--- src/rtl/fetch_unit.sv ---
// Instruction fetch unit: a START/REQ/HOLD state machine that issues one word-aligned
// read per instruction and holds the returned word until the control block advances.
// Latency: the instruction is valid one cycle after imem_ready_in. A zero-wait memory
// therefore yields one new instruction every two cycles.
// Backpressure: the unit waits in REQ until imem_ready_in, and in HOLD until pc_enable_in.
//
// Optional feature: define DELAY_SLOT_EN to get one branch delay slot. A taken redirect
// is then parked in a pending register, and the fetch after the delay slot uses it.
//
// Ports:
//   clk_in, rst_in                  clock and asynchronous active-high reset
//   pc_enable_in                    advance request, honoured only in HOLD
//   branch_taken_in/target_in       redirect, sampled only together with an accepted advance
//   imem_req_out/imem_addr_out      read request and word-aligned fetch address
//   imem_ready_in/imem_data_in      read data valid and instruction word, used only in REQ
//   instr_out/instr_valid_out       held instruction and its valid flag
//   opcode_out/func_out/code_out    combinational fields of instr_out
//   pc_out                          address of the held instruction
//   align_err_out                   one-cycle pulse on an accepted misaligned redirect
module fetch_unit #(
   parameter logic [31:0] RESET_PC = 32'h0000_0000
) (
   input  logic        clk_in,
   input  logic        rst_in,
   input  logic        pc_enable_in,
   input  logic        branch_taken_in,
   input  logic [31:0] branch_target_in,
   output logic        imem_req_out,
   output logic [31:0] imem_addr_out,
   input  logic        imem_ready_in,
   input  logic [31:0] imem_data_in,
   output logic [31:0] instr_out,
   output logic        instr_valid_out,
   output logic [5:0]  opcode_out,
   output logic [5:0]  func_out,
   output logic [4:0]  code_out,
   output logic [31:0] pc_out,
   output logic        align_err_out
);

   localparam logic [31:0] RESET_PC_ALIGNED = {RESET_PC[31:2], 2'b00};

   typedef enum logic [1:0] {
      ST_START = 2'd0,
      ST_REQ   = 2'd1,
      ST_HOLD  = 2'd2
   } state_t;

   state_t      state_q;
   state_t      state_d;

   logic [31:0] pc_q;
   logic [31:0] instr_q;
   logic        instr_vld_q;
   logic [31:0] held_pc_q;
   logic        align_err_q;

   logic        capture;      // REQ and memory answered this cycle
   logic        advance;      // HOLD and control block asked for the next instruction
   logic        redirect;     // an accepted taken branch
   logic        misaligned;
   logic [31:0] pc_plus4;
   logic [31:0] target_aligned;
   logic [31:0] next_pc;

   // ---------------------------------------------------------------------------------
   // State register
   // ---------------------------------------------------------------------------------
   always_ff @(posedge clk_in or posedge rst_in) begin
      if (rst_in) begin
         state_q <= ST_START;
      end else begin
         state_q <= state_d;
      end
   end

   // ---------------------------------------------------------------------------------
   // Next-state and strobe decode. Inputs that do not belong to the current state are
   // simply not looked at, so a late imem_ready_in after a reset falls on the floor.
   // ---------------------------------------------------------------------------------
   always_comb begin
      state_d      = state_q;
      imem_req_out = 1'b0;
      capture      = 1'b0;
      advance      = 1'b0;
      case (state_q)
         ST_START: begin
            state_d = ST_REQ;
         end
         ST_REQ: begin
            imem_req_out = 1'b1;
            if (imem_ready_in) begin
               capture = 1'b1;
               state_d = ST_HOLD;
            end
         end
         ST_HOLD: begin
            if (pc_enable_in) begin
               advance = 1'b1;
               state_d = ST_REQ;
            end
         end
         default: begin
            state_d = ST_START;
         end
      endcase
   end

   // ---------------------------------------------------------------------------------
   // Next PC selection. The +4 wraps naturally in 32 bits.
   // ---------------------------------------------------------------------------------
   assign pc_plus4       = pc_q + 32'd4;
   assign target_aligned = {branch_target_in[31:2], 2'b00};

`ifdef DELAY_SLOT_EN
   logic        pend_vld_q;
   logic [31:0] pend_tgt_q;

   // A parked target is consumed on the advance after the delay slot. Any redirect
   // offered on that same advance is dropped, because only one target can be pending.
   assign redirect = advance & branch_taken_in & ~pend_vld_q;
   assign next_pc  = pend_vld_q ? pend_tgt_q : pc_plus4;

   always_ff @(posedge clk_in or posedge rst_in) begin
      if (rst_in) begin
         pend_vld_q <= 1'b0;
         pend_tgt_q <= 32'd0;
      end else if (advance) begin
         if (pend_vld_q) begin
            pend_vld_q <= 1'b0;
         end else if (branch_taken_in) begin
            pend_vld_q <= 1'b1;
            pend_tgt_q <= target_aligned;
         end
      end
   end
`else
   assign redirect = advance & branch_taken_in;
   assign next_pc  = branch_taken_in ? target_aligned : pc_plus4;
`endif

   assign misaligned = redirect & (branch_target_in[1:0] != 2'b00);

   // ---------------------------------------------------------------------------------
   // Datapath registers
   // ---------------------------------------------------------------------------------
   always_ff @(posedge clk_in or posedge rst_in) begin
      if (rst_in) begin
         pc_q        <= RESET_PC_ALIGNED;
         instr_q     <= 32'd0;
         instr_vld_q <= 1'b0;
         held_pc_q   <= RESET_PC_ALIGNED;
         align_err_q <= 1'b0;
      end else begin
         // A fresh value every cycle makes this a single-cycle pulse.
         align_err_q <= misaligned;
         if (capture) begin
            instr_q     <= imem_data_in;
            instr_vld_q <= 1'b1;
            held_pc_q   <= pc_q;
         end
         if (advance) begin
            pc_q        <= next_pc;
            instr_vld_q <= 1'b0;
         end
      end
   end

   // ---------------------------------------------------------------------------------
   // Outputs
   // ---------------------------------------------------------------------------------
   assign imem_addr_out   = pc_q;
   assign instr_out       = instr_q;
   assign instr_valid_out = instr_vld_q;
   assign pc_out          = held_pc_q;
   assign align_err_out   = align_err_q;

   assign opcode_out = instr_q[31:26];
   assign func_out   = instr_q[5:0];
   assign code_out   = instr_q[20:16];

endmodule
--- config.mk ---
export PLATFORM = asap7
export DESIGN_NAME = fetch_unit
export DESIGN_NICKNAME = d
export VERILOG_FILES = /design/src/rtl/fetch_unit.sv
export SDC_FILE = /design/constraint.sdc
export NUM_CORES = 1
export LEC_CHECK = 0
export BUFFER_PORTS_ARGS = -buffer_cell BUFx2_ASAP7_75t_R
export CORE_AREA = 1.5 1.5 13.4 13.6
export CORNER = BC
export CTS_CLUSTER_SIZE = 28
export DETAILED_ROUTE_END_ITERATION = 7
export DIE_AREA = 0 0 14.9 15.1
export PLACE_DENSITY_LB_ADDON = 0.15
export SLEW_MARGIN = 20
export SYNTH_ARGS = -nofsm -noshare
export SYNTH_HDL_FRONTEND = slang
export SYNTH_SLANG_ARGS = --single-unit
export TNS_END_PERCENT = 1
--- constraint.sdc ---
# times in ps, capacitances in fF
create_clock -name clk_in -period 353 [get_ports clk_in]
set_input_delay 52.95 -clock clk_in [delete_from_list [all_inputs] [get_ports clk_in]]
set_output_delay 52.95 -clock clk_in [all_outputs]
set_load 1 [all_outputs]
==> results of run 1 <==
==> area by class of cell <==
class / instances / area [um^2] / share of cell area [%]
clock inverters: 2 / 0.1458 / 0.1560
inverters: 102 / 4.476 / 4.789
well taps: 88 / 2.566 / 2.746
flip-flops and latches: 96 / 36.39 / 38.94
clock buffers: 13 / 1.531 / 1.638
multi-input cells: 302 / 30.21 / 32.32
repair buffers: 186 / 13.76 / 14.73
tie cells: 100 / 4.374 / 4.680
==> worst max-delay path, delay by kind of cell (launching register included) <==
family | cells | cell delay, ps
AND/OR/NAND/NOR | 3 | 144
flip-flops | 1 | 60
AO/OA/AOI/OAI | 2 | 36
==> per-layer routing <==
layer  routed length (um)  share of wire (%)  GRT usage [%]
M4                    183                 10          3.226
M5                     97                5.5          3.859
M2                    645                 37          20.31
M7                      0                  0              0
M3                    840                 48          18.71
M6                      0                  0              0
==> registers in the layout (all words and copies together), names as in the netlist <==
register         cells
instr_out           32
imem_addr_out       30
align_err_out        1
instr_valid_out      1
pc_out              30
state_q              2
==> power by group through the flow <==
stage                     Sequential [W]  Clock [W]  Combinational [W]
after floorplan                 0.000811          0           0.000711
after global placement          0.000842          0           0.000955
after detailed placement        0.000847          0           0.000963
after CTS                       0.000834   0.000242           0.000969
after global routing            0.000845   0.000255            0.00101
final                           0.000835   0.000240           0.000961
==> metrics by stage <==
step	hold slack (ps)	cells	power, W	instance area (um^2)	utilization, %
floorplan	44.36	658	0.001522	80.00	-
global placement	46.41	874	0.001797	91.78	65.03
detailed placement	47.38	874	0.001810	91.78	65.03
CTS	14.35	889	0.002045	93.46	66.22
global route	14.06	889	0.002113	93.46	66.22
finish	16.17	889	0.002036	93.46	66.22
==> logic make-up (layout without fill, tap and decap cells) <==
logic type	count (synthesis)	after routing	share of synthesized area [%]
AOI/OAI and AO/OA	152	152	21.86
buffers and inverters	160	303	11.94
DFF	96	96	48.06
other	2	100	0.1155
and+or+nand+nor	150	150	18.02
==> cells in the mapped netlist <==
master       count
AOI211x1         1
OR3x2            1
OR5x2            1
NAND2x1         36
INVx1          102
NOR2x1          11
TIEHIx1          1
BUFx6f           4
OR2x4            1
TIELOx1          1
OAI21x1          7
DFFASRHQNx1     96
AO22x2           1
AND2x2           9
OR5x1            4
OA211x2          3
OAI22x1          5
BUFx2           50
AND3x2           1
AOI22x1          5
AND3x1           7
AO22x1          17
OR3x1           22
NOR3x1           1
BUFx3            4
AO32x1           7
OR4x1           14
OA21x2          74
OR2x2           40
AND4x1           2
OA22x2           2
AOI21x1          3
AO21x1          27
==> cells in the final DEF (no fill, tap or decap), types with 2 or more instances in the layout <==
| cell type | count |
|---|---|
| BUFx2 | 182 |
| INVx1 | 101 |
| DFFASRHQNx1 | 96 |
| TIEHIx1 | 96 |
| OA21x2 | 74 |
| OR2x2 | 40 |
| NAND2x1 | 36 |
| AO21x1 | 27 |
| OR3x1 | 22 |
| AO22x1 | 17 |
| OR4x1 | 14 |
| NOR2x1 | 11 |
| AND2x2 | 9 |
| BUFx4 | 9 |
| OAI21x1 | 7 |
| AO32x1 | 7 |
| AND3x1 | 6 |
| AOI22x1 | 5 |
| OAI22x1 | 5 |
| OR5x1 | 4 |
| TIELOx1 | 4 |
| BUFx3 | 4 |
| AOI21x1 | 3 |
| OA211x2 | 3 |
| AND3x2 | 2 |
| OA22x2 | 2 |
| AND4x1 | 2 |
| BUFx12 | 2 |
| INVx3 | 2 |
| BUFx6f | 2 |
==> worst paths after layout <==
path	from	to	slack, ps	depth (start not counted)
setup / recovery	imem_addr_out[2]	imem_addr_out[26]	97	5
hold / removal	branch_target_in[14]	imem_addr_out[14]	16	3
setup reg to reg	imem_addr_out[2]	imem_addr_out[26]	97	5
hold reg to reg	imem_addr_out[31]	pc_out[31]	46	2
max in group asynchronous	rst_in	pc_out[16]	257	3
min in group asynchronous	rst_in	instr_out[25]	20	2
==> impl_metrics.env, run 1 <==
export IMPL_fin_crit_sh_pct=72.66
export IMPL_combPwrFrac_pct=47.2
export IMPL_seqPwrFrac_pct=41.0
export IMPL_cts_clk_slew_worst_paths_ps=19
export IMPL_setup_viol=0
export IMPL_min_period_ps=256.5
export IMPL_dp_worst_setup_slack_ps=101.2
export IMPL_initial_core_util_pct=53.65
export IMPL_synthDistinctLibCells=33
export IMPL_io_pins=185
export IMPL_post_drt_wl_per_cell_um=1.988
export IMPL_ir_drop_mv=4.494
export IMPL_dr_total_vias=5865
export IMPL_arrival_ps=291
export IMPL_syn_to_final_growth_pct=23.44
export IMPL_drt_wl_total_um=1767
export IMPL_p_int_w=0.001316
export IMPL_cts_buffer_depth=2
export IMPL_drive_gt1_share_pct=41.95
export IMPL_required_ps=388
export IMPL_worst_slack_ps=96.51
export IMPL_synth_top_cell_area_share_pct=48.06
export IMPL_final_max_slew_viol_count=0
export IMPL_ys_seq_elements=96
export IMPL_tns_ps=0
export IMPL_hpwl_um=1323
export IMPL_drv_cap=0
export IMPL_syn_inst=560
export IMPL_path_max_fanout=17
export IMPL_grt_pass1_vias=5551
export IMPL_cts_root_buf="BUFx4"
export IMPL_crit_chain="OR5x2 -> OR3x2 -> OR3x1 -> AO21x1 -> AOI22x1"
export IMPL_p_sw_w=0.0007202
export IMPL_core_rowCount=44
export IMPL_cts_setup_buffers=0
export IMPL_tightest_slew_ps=158.1
export IMPL_fp_dieArea_um2=225.0
export IMPL_fillCellCount=804
export IMPL_grt_pass1_wl_um=2774
export IMPL_fp_dieH_um=15.10
export IMPL_critPathKind="flip-flop to flip-flop"
export IMPL_cts_sinks=96
export IMPL_post_cts_resized=0
export IMPL_clock_power_share_pct=11.8
export IMPL_power_density_mw_per_mm2=21790
export IMPL_worstSetupEndpointType="flip-flop"
export IMPL_io_buffers=180
export IMPL_timing_clock_skew_ps=3.696
export IMPL_p_leak_nw=44.90
export IMPL_cts_tree="built"
export IMPL_min_path_type="input port to flip-flop"
export IMPL_clock_latency_ps=49
export IMPL_nets=866
export IMPL_yosysTopAreaCell="DFFASRHQNx1"
export IMPL_die_x_um=14.90
export IMPL_yosysWarnings=1
export IMPL_rsz0062_at_grt="no"
export IMPL_p_sw_share_pct=35.37
export IMPL_via_per_inst=6.597
export IMPL_drc=0
export IMPL_grt_usage_pct=9.418
export IMPL_gp_congestion=0.5597
export IMPL_crit_slowest_cell="DFFASRHQNx1"
export IMPL_firstDrtPassIters=4
export IMPL_synth_area_per_cell_um2=0.1352
export IMPL_fmax_mhz=3899
export IMPL_status="completed"
export IMPL_cts_inserted_buffers=9
export IMPL_fp_coreArea_um2=141.1
export IMPL_crit_path_start_kind="flip-flop"
export IMPL_grt_overflow=0
export IMPL_diodes=0
export IMPL_ys_seq_area_share_pct=48.06
export IMPL_cpPeakStageDelay_ps=60
export IMPL_slew_headroom_pct=50.58
export IMPL_synth_area_um2=75.71
export IMPL_drtIter0Drc=148
export IMPL_finalHoldViolCount=0
export IMPL_htreeDepth=3
export IMPL_grt_max_degree=71
export IMPL_holdBufCountCts=0
export IMPL_final_antenna_net_count=0
export IMPL_synth_area_top_cells="DFFASRHQNx1 (48%), OA21x2 (10%), INVx1 (5.9%)"
Note: power is estimated with default switching activity, not from simulation.
==> inputs of run 2 (changes only) <==
Settings changed: ABC_AREA set to 1, CORE_AREA 1.5 1.5 13.4 13.6 to 1.5 1.5 14.6 14.8, DIE_AREA 0 0 14.9 15.1 to 0 0 16.1 16.3.
Clock period 353 ps to 230 ps, I/O delays scaled along.
==> run 2 against run 1 <==
  * Synthesized cell count rose by 10%
  * Clock power rose by 63%
  * Critical path depth rose by 3
  * Global-route usage fell by 0.88 points
  * Critical path type unchanged
  * Clock skew rose by 0.65 ps
  * Worst hold slack got worse by 13 ps
  * First-iteration DRC count fell by 14%
  * Final cell count rose by 11%
  * Flip-flop and latch count did not move
  * Total power rose by 68%
  * Largest power group unchanged
  * Fmax rose by 16%
  * Die area rose by 17%
==> impl_metrics.env, run 2 <==
export IMPL_status="completed"
export IMPL_worstSetupEndpointType="flip-flop"
export IMPL_cts_clk_slew_worst_paths_ps=20
export IMPL_crit_slowest_cell="DFFASRHQNx1"
export IMPL_synth_area_top_cells="DFFASRHQNx1 (45%), AO21x1 (9.7%), NOR2x1 (7.6%)"
export IMPL_diodes=0
export IMPL_min_period_ps=220.2
export IMPL_fin_util_pct=59.62
export IMPL_min_path_type="input port to asynchronous set/reset pin"
export IMPL_die_x_um=16.10
export IMPL_finalHoldViolCount=0
export IMPL_fp_dieArea_um2=262.4
export IMPL_grt_max_degree=34
export IMPL_arrival_ps=255
export IMPL_p_sw_w=0.001370
export IMPL_dpl_cell_area_um2=97.77
export IMPL_synthDistinctLibCells=31
export IMPL_cts_tree="built"
export IMPL_synth_area_per_cell_um2=0.1299
export IMPL_fmax_mhz=4541
export IMPL_grt_overflow=0
export IMPL_cts_root_buf="BUFx4"
export IMPL_critical_path_top_delay_family="simple AND/OR/NAND/NOR gates"
export IMPL_yosysWarnings=1
export IMPL_final_area_um2=101.0
export IMPL_yosysTopAreaCell="DFFASRHQNx1"
export IMPL_mostFrequentLayoutCells="BUFx2 (199), INVx1 (111), DFFASRHQNx1 (96), TIEHIx1 (96), AO21x1 (89)"
export IMPL_final_antenna_net_count=0
export IMPL_ys_seq_area_share_pct=45.32
export IMPL_cpPeakStageDelay_ps=50
export IMPL_core_rowCount=48
export IMPL_path_max_fanout=23
export IMPL_clock_latency_ps=50
export IMPL_tns_ps=0
export IMPL_crit_chain="INVx1 -> NOR2x1 -> NAND2x2 -> BUFx3 -> NOR2x2 -> AOI21x1 -> NAND2x1 -> OAI21x1"
export IMPL_synth_top_flop_cell="DFFASRHQNx1"
export IMPL_drtIter0Drc=127
export IMPL_r2r_cells=8
export IMPL_largest_reg_flops=32
export IMPL_io_buffers=180
export IMPL_wl_m3_um=913
export IMPL_hold_slack_ps=3.093
export IMPL_drt_m2_wl_um=721
export IMPL_slew_headroom_pct=69.96
export IMPL_cts_setup_buffers=0
export IMPL_synth_common_cells="INVx1 (112), DFFASRHQNx1 (96), AO21x1 (89), NOR2x1 (70), NAND2x1 (56)"
export IMPL_synth_most_common_cell="INVx1"
export IMPL_clock_power_share_pct=11.4
export IMPL_required_ps=265
export IMPL_dr_total_vias=6059
export IMPL_r2r_setup_slack_ps=10
export IMPL_drt_wl_total_um=1881
export IMPL_final_max_slew_viol_count=0
export IMPL_setup_viol=0
export IMPL_gp_congestion=0.5802
export IMPL_post_drt_wl_per_cell_um=1.898
export IMPL_ys_seq_elements=96
export IMPL_p_int_w=0.002051
export IMPL_power_density_mw_per_mm2=33880
export IMPL_wl_m4_um=144
export IMPL_timing_clock_skew_ps=4.343
export IMPL_drc=0
export IMPL_syn_inst=618
export IMPL_power_w=0.003421
export IMPL_grt_pass1_wl_um=2919
export IMPL_via_per_inst=6.114
export IMPL_drive_gt1_share_pct=30.61
export IMPL_initial_core_util_pct=47.42
export IMPL_hpwl_um=1497
export IMPL_fp_dieH_um=16.30
export IMPL_firstDrtPassIters=4
export IMPL_crit_path_start_kind="flip-flop"
export IMPL_rsz0062_at_grt="no"
export IMPL_layout_commonest_cell="BUFx2"
export IMPL_combPwrFrac_pct=50.1
export IMPL_grt_pass1_vias=5778
export IMPL_fp_coreArea_um2=169.4
export IMPL_synth_area_um2=80.31
export IMPL_critPathKind="flip-flop to flip-flop"
export IMPL_path_buf_inv=2
export IMPL_ys_async_sr_fraction_pct=100.0
export IMPL_drv_cap=0
export IMPL_seqPwrFrac_pct=38.4
export IMPL_syn_to_final_growth_pct=25.74
export IMPL_cts_buffer_depth=2
export IMPL_reg2reg_to="imem_addr_out[19]"
export IMPL_rr_startpoint="state_q[0]"
export IMPL_fin_crit_sh_pct=95.76
export IMPL_grt_usage_pct=8.535
export IMPL_htreeDepth=3
export IMPL_ir_drop_mv=7.873
export IMPL_io_pins=185
export IMPL_p_sw_share_pct=40.05
export IMPL_tightest_slew_ps=96.12
export IMPL_p_leak_nw=45.84
export IMPL_cts_inserted_buffers=9
export IMPL_synth_top_cell_area_share_pct=45.32
export IMPL_cts_sinks=96
export IMPL_nets=960
run 2: changes by cell type in the layout (fill, tap and decap cells not counted), moves of 9 or more:
cell,before,now
AND3x1,6,34
NOR2x1,11,70
AOI21x1,3,13
OR3x1,22,0
AO22x1,17,1
OR4x1,14,1
OA21x2,74,10
OAI21x1,7,41
OR2x2,40,4
AO21x1,27,89
NOR2x2,0,9
NAND2x1,36,56
INVx1,101,111
BUFx2,182,199
run 2: cells by family after synthesis:
kind of cell / count (synthesis) / share of synthesized area, %
other cells: 2 / 0.1089
simple gates: 192 / 22.29
compound gates: 163 / 20.72
flops: 96 / 45.32
buf+inv: 165 / 11.56
run 2: timing repair:
| item | in CTS | in global routing |
|---|---|---|
| gates resized for setup | 0 | 0 |
| hold buffers | 19 | 0 |
| endpoints found under the hold margin | 18 | 0 |
| setup endpoints to repair | 0 | 0 |
run 2: how the worst max path moves through the flow:
stage | startpoint | end | cells past startpoint
after floorplan | rst_in | align_err_out | 1
after global placement | state_q[0] | imem_addr_out[19] | 8
after detailed placement | state_q[0] | imem_addr_out[19] | 8
after CTS | state_q[1] | imem_req_out | 4
after global routing | state_q[1] | imem_req_out | 4
final | state_q[0] | imem_addr_out[19] | 8
run 2: stage by stage:
| stage | worst slack, ps | std cells |
|---|---|---|
| after floorplan | 19.73 | 716 |
| after global placement | 20.22 | 957 |
| after detailed placement | 15.80 | 957 |
| after CTS | 11.14 | 991 |
| after global routing | 1.581 | 991 |
| final | 9.762 | 991 |
run 2: layout make-up:
type                    count  area, um^2
flip-flops and latches     96       36.39
fillers                   943       68.38
clock inverters             3      0.2624
clock buffers              12       1.560
multi-input cells         355       34.55
well taps                  96       2.799
repair buffers            213       15.85
inverters                 116       5.190
tie cells                 100       4.374
run 2: power by group through the flow:
stage / logic (W) / registers [W] / clock network, W
finish: 0.00171 / 0.00132 / 0.000391
global route: 0.00181 / 0.00134 / 0.000414
CTS: 0.00173 / 0.00132 / 0.000399
detailed placement: 0.00172 / 0.00134 / 0
global placement: 0.00170 / 0.00133 / 0
floorplan: 0.00125 / 0.00131 / 0
run 2: routing by layer:
metal / track usage [%] / vias up / part of all wire (%)
M1: - / 2348 / -
M2: 18.51 / 3231 / 38
M3: 17.62 / 373 / 49
M4: 2.421 / 107 / 7.7
M5: 3.043 / 0 / 5.4
M6: 0 / 0 / 0
M7: 0 / - / 0
==> inputs of run 3 (changes only) <==
Settings changed: CORE_AREA 1.5 1.5 14.6 14.8 to 1.5 1.5 13.7 13.9, DIE_AREA 0 0 16.1 16.3 to 0 0 15.2 15.4.
Clock period 230 ps to 260 ps, I/O delays scaled along.
==> run 3 against run 2 <==
  * Global-route usage rose by 0.87 points
  * Clock power shrank 10%
  * Non-clock buffer count fell by 15
  * Combinational power shrank 12%
==> impl_metrics.env, run 3 (same netlist as run 2, synthesis figures left out) <==
export IMPL_status="completed"
export IMPL_post_drt_wl_per_cell_um=1.881
export IMPL_via_per_inst=6.303
export IMPL_cts_setup_buffers=0
export IMPL_power_density_mw_per_mm2=30320
export IMPL_r2r_setup_slack_ps=45
export IMPL_p_sw_share_pct=40.01
export IMPL_min_path_type="input port to flip-flop"
export IMPL_mostFrequentLayoutCells="BUFx2 (189), INVx1 (111), DFFASRHQNx1 (96), TIEHIx1 (96), AO21x1 (89)"
export IMPL_grt_pass1_wl_um=2880
export IMPL_dr_total_vias=6120
export IMPL_firstDrtPassIters=4
export IMPL_p_leak_nw=45.09
export IMPL_path_max_fanout=17
export IMPL_setup_viol=0
export IMPL_grt_usage_pct=9.404
export IMPL_seqPwrFrac_pct=38.6
export IMPL_drtIter0Drc=118
export IMPL_die_x_um=15.20
export IMPL_reg2reg_to="imem_addr_out[12]"
export IMPL_arrival_ps=180
export IMPL_min_period_ps=218.7
export IMPL_grt_pass1_vias=5755
export IMPL_drc=0
export IMPL_rr_startpoint="state_q[0]"
export IMPL_p_int_w=0.001813
export IMPL_crit_path_start_kind="flip-flop"
export IMPL_ir_drop_mv=6.466
export IMPL_hold_slack_ps=2.048
export IMPL_core_rowCount=45
export IMPL_drt_wl_total_um=1826
export IMPL_tns_ps=0
export IMPL_diodes=0
export IMPL_cts_buffer_depth=2
export IMPL_final_max_slew_viol_count=0
export IMPL_drive_gt1_share_pct=29.51
export IMPL_nets=945
export IMPL_hold_depth=3
export IMPL_finalHoldViolCount=0
export IMPL_syn_to_final_growth_pct=24.16
export IMPL_initial_core_util_pct=54.40
export IMPL_worstSetupEndpointType="output port"
export IMPL_grt_overflow=0
export IMPL_final_area_um2=99.71
export IMPL_p_sw_w=0.001210
export IMPL_drv_cap=0
export IMPL_fmax_mhz=4573
export IMPL_htreeDepth=3
export IMPL_fin_crit_sh_pct=84.10
export IMPL_critPathKind="flip-flop to output port"
export IMPL_clock_power_share_pct=11.6
export IMPL_holdPathEnd="imem_addr_out[20]"
export IMPL_clock_latency_ps=50
export IMPL_hpwl_um=1434
export IMPL_tightest_slew_ps=92.95
export IMPL_io_pins=185
export IMPL_cts_sinks=96
export IMPL_largest_reg_flops=32
export IMPL_fp_dieH_um=15.40
export IMPL_post_cts_resized=0
export IMPL_fillCellCount=829
export IMPL_combPwrFrac_pct=49.8
export IMPL_required_ps=221
export IMPL_final_antenna_net_count=0
export IMPL_hp_start="branch_target_in[20]"
export IMPL_cts_clk_slew_worst_paths_ps=21
export IMPL_rsz0062_at_grt="no"
export IMPL_worst_slack_ps=41.33
export IMPL_slew_headroom_pct=70.95
export IMPL_io_buffers=180
export IMPL_cts_root_buf="BUFx4"
export IMPL_gp_congestion=0.6103
export IMPL_r2r_cells=6
export IMPL_crit_start="state_q[1]"
export IMPL_finalNonFillerCells=971
export IMPL_fp_coreArea_um2=147.6
export IMPL_cts_inserted_buffers=9
export IMPL_cts_tree="built"
export IMPL_dp_worst_setup_slack_ps=51.90
export IMPL_grt_max_degree=62
export IMPL_dpl_cell_area_um2=97.25
export IMPL_fp_dieArea_um2=234.1
export IMPL_layout_commonest_cell="BUFx2"
export IMPL_dp_cells=947
export IMPL_timing_clock_skew_ps=4.055
-- run 3: worst max-delay path by stage --
stage,end,slack [ps]
final,imem_req_out,41
after global placement,imem_addr_out[12],56
after floorplan,align_err_out,45
after detailed placement,imem_addr_out[12],52
after global routing,imem_req_out,34
after CTS,imem_req_out,40
-- run 3: layout make-up --
class | count | area, um^2 | share of cell area [%]
flip-flops and latches | 96 | 36.39 | 36.50
multi-input cells | 355 | 34.55 | 34.65
repair buffers | 198 | 14.70 | 14.74
inverters | 116 | 5.190 | 5.205
tie cells | 100 | 4.374 | 4.387
well taps | 90 | 2.624 | 2.632
clock buffers | 13 | 1.633 | 1.638
clock inverters | 3 | 0.2479 | 0.2486
-- run 3: timing repair --
action / CTS / global route
hold endpoints to repair: 3 / 5
hold buffers: 4 / 4
endpoints found under the setup margin: 0 / 0
-- run 3: routing by layer --
metal  vias to the layer above  track usage, %  wire length (um)
M7                           -               0                 0
M6                           0               0                 0
M5                           0           4.395               121
M4                         125           2.923               171
M3                         398           18.75               889
M2                        3278           20.08               644
M1                        2319               -                 -
-- run 3: power by group through the flow --
stage	logic [W]	clock network, W	registers, W
5_1_grt	0.00159	0.000374	0.00118
4_1_cts	0.00152	0.000356	0.00117
2_1_floorplan	0.00111	0	0.00116
3_5_place_dp	0.00151	0	0.00118
3_3_place_gp	0.00150	0	0.00118
6_report	0.00151	0.000351	0.00117
-- run 3: per-stage QoR --
step	util, %	total power (W)
global placement	65.88	0.002673
floorplan	-	0.002266
finish	67.55	0.003023
CTS	67.35	0.003041
global route	67.55	0.003148
detailed placement	65.88	0.002695
-- run 3: critical path, stage by stage (launching register included) --
cell	delay, ps
DFFASRHQNx1	50
INVx1	11
NOR2x1	37
BUFx2	29
